**src/rtl/fetch_stage.sv**
```systemverilog
// Instruction-fetch stage: PC, instruction-memory addressing, IF/ID register, HALT stop state.
// Optional FETCH_PERF_EN adds perf_fetched / perf_stalls counters.
module fetch_stage #(
    parameter int                 ADDR_W    = 8,
    parameter int                 DATA_W    = 32,
    parameter logic [ADDR_W-1:0]  RESET_PC  = '0,
    parameter logic [DATA_W-1:0]  NOP_WORD  = 32'h0000_0000,
    parameter logic [DATA_W-1:0]  HALT_WORD = 32'hFFFF_FFFF
) (
    input  logic              clk,
    input  logic              rst_n,
    output logic [ADDR_W-1:0] imem_addr,
    input  logic [DATA_W-1:0] imem_rd,
    input  logic              stall,
    input  logic              flush,
    input  logic              redirect_valid,
    input  logic [ADDR_W-1:0] redirect_addr,
    output logic [DATA_W-1:0] if_id_instr,
    output logic [ADDR_W-1:0] if_id_pc,
    output logic [ADDR_W-1:0] if_id_pc_next,
    output logic              if_id_valid,
    output logic              halted
`ifdef FETCH_PERF_EN
    ,
    output logic [31:0]       perf_fetched,
    output logic [31:0]       perf_stalls
`endif
);

    typedef enum logic {S_RUN, S_HALTED} state_t;

    state_t            r_state;
    logic [ADDR_W-1:0] r_pc;
    logic [DATA_W-1:0] r_instr;
    logic [ADDR_W-1:0] r_if_pc;
    logic [ADDR_W-1:0] r_if_pc_next;
    logic              r_valid;
    logic              r_halted;

    logic [ADDR_W-1:0] w_pc_inc;
    logic              w_is_halt;
    logic              w_capture;

    assign w_pc_inc  = r_pc + {{(ADDR_W-1){1'b0}}, 1'b1};
    assign w_is_halt = (imem_rd == HALT_WORD);
    // The only edge that loads a real instruction into IF/ID.
    assign w_capture = (r_state == S_RUN) && !redirect_valid && !flush && !stall;

    always_ff @(posedge clk) begin
        if (!rst_n) begin
            r_state      <= S_RUN;
            r_pc         <= RESET_PC;
            r_instr      <= NOP_WORD;
            r_if_pc      <= '0;
            r_if_pc_next <= '0;
            r_valid      <= 1'b0;
            r_halted     <= 1'b0;
        end else begin
            case (r_state)
                S_RUN: begin
                    if (redirect_valid) begin
                        r_pc    <= redirect_addr;
                        r_instr <= NOP_WORD;
                        r_valid <= 1'b0;
                    end else if (flush) begin
                        r_instr <= NOP_WORD;
                        r_valid <= 1'b0;
                        if (!stall) r_pc <= w_pc_inc;
                    end else if (!stall) begin
                        r_instr      <= imem_rd;
                        r_if_pc      <= r_pc;
                        r_if_pc_next <= w_pc_inc;
                        r_valid      <= 1'b1;
                        // HALT freezes the PC on the halt word's own address.
                        if (w_is_halt) begin
                            r_state  <= S_HALTED;
                            r_halted <= 1'b1;
                        end else begin
                            r_pc <= w_pc_inc;
                        end
                    end
                end
                S_HALTED: begin
                    if (redirect_valid) begin
                        r_pc     <= redirect_addr;
                        r_instr  <= NOP_WORD;
                        r_valid  <= 1'b0;
                        r_state  <= S_RUN;
                        r_halted <= 1'b0;
                    end else if (!stall) begin
                        r_instr <= NOP_WORD;
                        r_valid <= 1'b0;
                    end
                end
            endcase
        end
    end

`ifdef FETCH_PERF_EN
    logic [31:0] r_perf_fetched;
    logic [31:0] r_perf_stalls;

    always_ff @(posedge clk) begin
        if (!rst_n) begin
            r_perf_fetched <= '0;
            r_perf_stalls  <= '0;
        end else begin
            if (w_capture)                r_perf_fetched <= r_perf_fetched + 32'd1;
            if (stall && !redirect_valid) r_perf_stalls  <= r_perf_stalls + 32'd1;
        end
    end

    assign perf_fetched = r_perf_fetched;
    assign perf_stalls  = r_perf_stalls;
`endif

    assign imem_addr     = r_pc;
    assign if_id_instr   = r_instr;
    assign if_id_pc      = r_if_pc;
    assign if_id_pc_next = r_if_pc_next;
    assign if_id_valid   = r_valid;
    assign halted        = r_halted;

endmodule

```
**config.mk**
```make
export PLATFORM = ihp-sg13g2
export DESIGN_NAME = fetch_stage
export DESIGN_NICKNAME = d
export VERILOG_FILES = /design/src/rtl/fetch_stage.sv
export SDC_FILE = /design/constraint.sdc
export NUM_CORES = 1
export LEC_CHECK = 0
export BUFFER_PORTS_ARGS = -buffer_cell sg13g2_buf_4
export CORE_MARGIN = 20
export CORE_UTILIZATION = 40
export DETAILED_ROUTE_END_ITERATION = 8
export PLACE_DENSITY = 0.76
export SYNTH_ARGS = -nofsm -noshare
export SYNTH_HDL_FRONTEND = slang
export SYNTH_SLANG_ARGS = --single-unit
```
**constraint.sdc**
```tcl
create_clock -name clk -period 2.75 [get_ports clk]
set_clock_uncertainty 0.05 [all_clocks]
set_input_delay 0.1375 -clock clk [delete_from_list [all_inputs] [get_ports clk]]
set_output_delay 0.1375 -clock clk [all_outputs]
set_load 0.01 [all_outputs]
```
==> key figures, run 1 <==
Power
  – Total power draw: 2100 µW
  – Peak VDD IR: 2.75 mV
  – Leakage: 0.340 µW
  – Pwr dens: 265 nW/µm²

Global route
  – Vias in the first global route: 2890
  – Tot GR Track Use: 0.0798
  – Congestion Overflow GR: 0
  – Most Used Layer, Global Route: Metal2
  – Initial antenna violation count: 0
  – GR Util Metal2: 0.228
  – Largest net degree at the start of global routing: 17
  – First-pass GRT wire length: 20400 µm
  – Metal4 GRT Util: 0.00546
  – GRT Metal3 Usage: 0.102

Cells and area
  – Fillcell total: 603
  – NumNets Final: 556
  – Final instance area: 7910 µm²
  – Layout area overhead: 55.0%
  – Antenna cells: 0
  – Share of layout cells above drive strength 1: 0.239

Timing
  – Slew HR: 0.867
  – Hold Fails Final Rpt: 0
  – WHS: approximately 19 ps
  – Minimum clock period: 1600 ps
  – Worst Max-Slew Pin Slew: 332 ps
  – Max Clock Freq: 623 MHz
  – Slew Viols, Final: 0
  – RSZ-0062 raised after global routing: false
  – Setup TNS: 0 ps
  – Worst Setup Slack, final: 1150 ps
  – Fin crit share: 0.583
  – Max-fanout violation count: 1
  – Setup violators final: 0

Synthesis
  – Yosys warning count: 1
  – Main area contributors after synthesis: dfrbpq_1 57%, a22oi_1 6.8%, nor2_1 6.1%
  – Yosys top cell area share: 0.567
  – FF+latch count, synth: 59
  – Most numerous cell in the Yosys netlist: dfrbpq_1
  – Post-Syn Area: 5100 µm²
  – Synth cell count leaders: 59 x dfrbpq_1, 43 x nor2_1, 32 x a22oi_1, 27 x nand2_1, 22 x a21oi_1
  – Leading area contributor after synthesis: dfrbpq_1
  – Post-Syn Area per Cell: around 17 µm²
  – Distinct cells, synth: 29
  – Post-Synthesis Cells: just under 300
  – Sequential element share of the synthesized area: 0.567
  – Main synth FF type: dfrbpq_1

Drt
  – Remaining DRCs: 0
  – WL Metal4: between 700 and 800 µm
  – Number of routed nets with antenna violations: 0
  – WL final: 13600 µm
  – Routed vias: 2890
  – Metal3 WL: 4930 µm
  – Detailed Routing Iterations Pass 1: 4
  – Drt first-iter violations: 242
  – WL per Instance: 26.5 µm
  – WL Metal2: 7910 µm
  – Drt via density: ~5.6

Floorplan
  – Die Y: 153 µm
  – # Taps: 0
  – Die area: ~23000 µm²
  – Die X-Extent: 153 µm
  – Initial Util: 0.414
  – Core area: 12300 µm²
  – # IOs: 103
  – FP Rows: 29

Worst setup path
  – Worst Setup Start Kind: input pin
  – Crit path max-delay family: simple AND/OR/NAND/NOR gates
  – Worst path depth: 8
  – FF-to-FF Start: r_state$_SDFF_PN0_
  – Crit path required time: 2900 ps
  – Worst reg2reg endpoint: if_id_instr[14]$_SDFFE_PN0P_
  – R2R Setup Slk: 1240 ps
  – Buf/Inv on CP: 3
  – Setup crit start: imem_rd[0]
  – Setup CP Type: in2reg
  – Worst-path fanout max: 8
  – Setup crit end: imem_addr[2]$_SDFFE_PN0P_
  – R2R cell count: 7
  – Worst EP arrival: 1760 ps
  – Crit path capture type: flop
  – Crit-path cells: dlygate4sd3_1, buf_4, nand4_1, nor4_2, nand3_1, buf_1, and3_1, o21ai_1
  – Crit path largest cell delay: 360 ps
  – Worst path slowest cell: dlygate4sd3_1

CTS
  – Inserted Clock Buffers: 17
  – CTS sink cnt: 59
  – CTS root buffer: buf_4
  – CTS tree: built
  – Worst skew pair latency: 330 ps
  – H-tree depth: 4
  – Clk pin slew, worst setup/hold paths: 30 ps
  – Clock buffer depth: 2
  – Post-CTS Repair Setup Buffers: 0

Status
  – Status: finished, violations left
  – Failing checks: max-fanout violations

Placement
  – Place WS: 1210 ps
  – Placed Area: around 7000 µm²
  – IO buf count: 102
  – Routability-driven placement congestion ratio: 0.531
  – Hpwl dp: ~10000 µm

Worst hold path
  – Hold/Removal Path Class: in2reg

Flow run
  – Max-cap violation count: 0
==> placed cells by master, fill, tap and decap left out, types with 11 or more instances in the layout <==
cell,netlist,final
o21ai_1,19,19
a22oi_1,32,32
dlygate4sd3_1,0,33
buf_8,1,16
a21oi_1,22,22
dfrbpq_1,59,59
nand3_1,11,11
buf_4,1,103
nand2_1,27,27
nand2b_1,14,14
tiehi,1,59
nor2_1,43,43
buf_1,11,24
==> stage by stage <==
stage               cells  utilization
floorplan             354            -
global placement      459        0.565
detailed placement    459        0.565
CTS                   514        0.642
global route          514        0.642
finish                514        0.642
==> layer usage <==
layer / vias to the layer above / share of wire
Metal1: 1456 / -
Metal5: - / 0.00081
Metal2: 1318 / 0.58
Metal4: 2 / 0.056
Metal3: 114 / 0.36
==> kinds of logic after synthesis <==
group                     count (synthesis)  synth area share
other                                     1           0.00142
muxes                                     1           0.00356
buffers and inverters                    26            0.0498
AOI/OAI and AO/OA                        76             0.148
and+or+nand+nor                         127             0.213
xor gates and xnor gates                  6            0.0171
DFF                                      59             0.567
==> worst min path at each step <==
| stage | startpoint | end | slack, ps | cells after the start |
|---|---|---|---|---|
| 2_1_floorplan | imem_rd[0] | if_id_instr[0]$_SDFFE_PN0P_ | 200 | 2 |
| 5_1_grt | redirect_addr[4] | imem_addr[4]$_SDFFE_PN0P_ | 20 | 5 |
| 6_report | redirect_addr[4] | imem_addr[4]$_SDFFE_PN0P_ | 20 | 5 |
| 3_5_place_dp | if_id_pc[6]$_SDFFE_PN0P_ | if_id_pc[6]$_SDFFE_PN0P_ | 250 | 2 |
| 4_1_cts | redirect_addr[4] | imem_addr[4]$_SDFFE_PN0P_ | 10 | 5 |
| 3_3_place_gp | if_id_pc[7]$_SDFFE_PN0P_ | if_id_pc[7]$_SDFFE_PN0P_ | 250 | 2 |
==> power breakdown <==
group / switching (µW) / total (µW) / internal, µW
Clock: 263 / 706 / 443
Combinational: 82.4 / 184 / 102
Sequential: 16.6 / 1210 / 1190
==> state kept, by name, summed over array words and instances, names as in the netlist <==
register and flops:
if_id_pc 8, imem_addr 8, halted 1, if_id_instr 32, r_state 1, if_id_pc_next 8
if_id_valid 1
==> area by class of cell <==
| class | count | area, µm² | area share |
|---|---|---|---|
| Multi-Input combinational cell | 210 | 1950 | 0.247 |
| Timing Repair Buffer | 159 | 2190 | 0.277 |
| Tie cell | 59 | 428 | 0.0541 |
| Clock buffer | 17 | 392 | 0.0496 |
| Clock inverter | 5 | 27.2 | 0.00344 |
| Sequential cell | 59 | 2890 | 0.365 |
| Inverter | 5 | 27.2 | 0.00344 |
==> worst min-delay path: cells and delay by family <==
| family | cells | cell delay [ps] |
|---|---|---|
| simple gates | 2 | 80 |
| compound gates | 2 | 80 |
| buf+inv | 1 | 60 |
==> repair_timing <==
action                                  in CTS  in global routing
resized for setup                            0                  0
endpoints found under the setup margin       0                  0
hold buffers                                33                  0
hold endpoints to repair                    38                  0
No activity file was read; power rests on OpenSTA's default activity.
==> run 2, diff against run 1 <==
Clock period 2.75 ns to 1.59 ns, I/O delays scaled along.
==> key figures, run 2 (same netlist as run 1, synthesis figures left out) <==
Status
  – Status: finished, violations left
  – Failing checks: max-fanout violations

Timing
  – RSZ-0062 raised after global routing: false
  – Slew Viols, Final: 0 (unchanged)
  – Minimum clock period: 1540 ps
  – Hold Fails Final Rpt: 0 (unchanged)
  – Setup violators final: 0 (unchanged)
  – Max Clock Freq: 651 MHz
  – Fin crit share: 0.967
  – Setup TNS: 0 ps (unchanged)
  – Slew HR: 0.853 (-0.0145)
  – Worst Max-Slew Pin Slew: 369 ps (+36.5 ps)
  – Max-fanout violation count: 1 (unchanged)

Placement
  – IO buf count: 102 (unchanged)
  – Hpwl dp: 10300 µm (+2.5%)
  – Routability-driven placement congestion ratio: 0.532 (+0.23%)

CTS
  – CTS sink cnt: 59 (unchanged)
  – CTS root buffer: buf_4
  – Clock buffer depth: 2 (unchanged)
  – Post_cts resized: 0 (unchanged)
  – H-tree depth: 4 (unchanged)
  – Inserted Clock Buffers: 17 (unchanged)
  – Clk pin slew, worst setup/hold paths: 30 ps (about the same)
  – Worst skew pair latency: 330 ps (about the same)
  – CTS tree: built

Floorplan
  – Die area: 23400 µm² (unchanged)
  – Die Y: 153 µm (unchanged)
  – # Taps: 0 (unchanged)
  – Initial Util: 0.414 (unchanged)
  – # IOs: 103 (unchanged)
  – Die X-Extent: 153 µm (unchanged)
  – Core area: 12300 µm² (unchanged)
  – FP Rows: 29 (unchanged)

Global route
  – Tot GR Track Use: 0.0813 (+0.00152)
  – Congestion Overflow GR: 0 (unchanged)
  – Vias in the first global route: 2962 (+2.5%)
  – Initial antenna violation count: 0 (unchanged)
  – First-pass GRT wire length: 21100 µm (+3.3%)
  – Largest net degree at the start of global routing: 17 (unchanged)

Cells and area
  – Layout area overhead: 58.6%
  – Most common cell after layout, fill and taps aside: buf_4
  – Fillcell total: 605 (+0.33%)
  – Antenna cells: 0 (unchanged)
  – Multi-input gate area: 1950 µm² (unchanged)
  – Final core occ: 0.657 (+0.0147)
  – Largest register FFs: 32 (unchanged)
  – Flip-flop and latch area: 2890 µm² (unchanged)
  – Most frequent cells in the layout: 106 x buf_4, 59 x dfrbpq_1, 59 x tiehi, 43 x nor2_1, 41 x dlygate4sd3_1
  – Share of layout cells above drive strength 1: 0.240 (+0.000244)
  – NumNets Final: 568 (+2.2%)

Drt
  – WL final: 13700 µm (+0.35%)
  – WL per Instance: 26.0 µm (-1.9%)
  – Remaining DRCs: 0 (unchanged)
  – Number of routed nets with antenna violations: 0 (unchanged)
  – Drt via density: 5.56 (-1.1%)
  – Drt first-iter violations: 218 (-9.9%)
  – Routed vias: 2925 (+1.2%)
  – Detailed Routing Iterations Pass 1: 4 (unchanged)

Worst setup path
  – Worst reg2reg endpoint: if_id_instr[3]$_SDFFE_PN0P_
  – R2R cell count: 6 (-1)
  – Crit path required time: 1740 ps (-1160 ps)
  – Setup crit end: imem_addr[2]$_SDFFE_PN0P_
  – Crit path capture type: flop
  – Setup CP Type: in2reg
  – R2R Setup Slk: 240 ps (-1000 ps)
  – Setup crit start: imem_rd[0]
  – Worst EP arrival: 1680 ps (-80 ps)
  – Worst Setup Start Kind: input pin
  – Worst-path fanout max: 8 (unchanged)
  – FF-to-FF Start: r_state$_SDFF_PN0_

Power
  – Leakage: 0.333 µW (-2.0%)
  – Peak VDD IR: 5.65 mV (+110%)
  – Pwr dens: 447 nW/µm² (+69%)

Flow run
  – Max-cap violation count: 0 (unchanged)

Worst hold path
  – WHS Path Cells: 4 (-1)
  – Hold/Removal Path Class: in2reg
## run 2: changes by cell type in the layout (fill, tap and decap cells not counted), sizes merged
| cell | change |
|---|---|
| dlygate4sd3 | +8 |
| buf | +4 |
## run 2: critical path, cell delays in order
cell           delay, ps
dlygate4sd3_1        360
buf_4                100
nand4_1              180
nor4_2               240
nand3_1              320
buf_1                200
and3_1               120
o21ai_1               80
## run 2: worst min-delay path by stage
stage | endpoint | start | slack, ps
6_report | if_id_pc_next[1]$_SDFFE_PN0P_ | stall | 8
3_5_place_dp | if_id_instr[7]$_SDFFE_PN0P_ | imem_rd[7] | 210
4_1_cts | imem_addr[2]$_SDFFE_PN0P_ | redirect_addr[2] | 2
3_3_place_gp | if_id_instr[15]$_SDFFE_PN0P_ | imem_rd[15] | 210
2_1_floorplan | if_id_instr[0]$_SDFFE_PN0P_ | imem_rd[0] | 140
5_1_grt | if_id_pc_next[1]$_SDFFE_PN0P_ | stall | 3
## run 2: per-layer routing
layer | GRT usage | part of all wire | wire, µm | up-vias
Metal1 | - | - | - | 1475
Metal4 | 0.00351 | 0.058 | 790 | 0
Metal2 | 0.237 | 0.58 | 7950 | 1332
Metal3 | 0.102 | 0.36 | 4920 | 118
Metal5 | 0 | 0 | 0 | -
## run 2: power breakdown
group | total, µW | internal (µW) | switching [µW]
Clock | 1190 | 765 | 426
Sequential | 2080 | 2060 | 24.9
Combinational | 340 | 190 | 150
Total | 3610 | 3010 | 601
## run 2: cell type report
class                      instances  share of cell area
clock buffer                      17              0.0484
clock inverter                     5             0.00336
timing repair buffer             171               0.294
tie                               59              0.0529
inverter                           5             0.00336
multi-input combinational        210               0.241
sequential                        59               0.357
## run 2: what timing repair did
action,4_1_cts,5_1_grt
setup buffers,0,0
hold endpoints to repair,41,1
hold buffers,40,1
## run 2: metrics by stage
stage	hold WS [ps]	area (µm²)	total power, µW	worst slack (ps)	cells
after floorplan	144	5520	2210	470	354
after global placement	213	7000	2360	245	463
after detailed placement	215	7000	2370	162	463
after CTS	2.15	8070	3630	116	525
after global routing	2.73	8090	3720	12.6	526
final	8.04	8090	3610	52.9	526
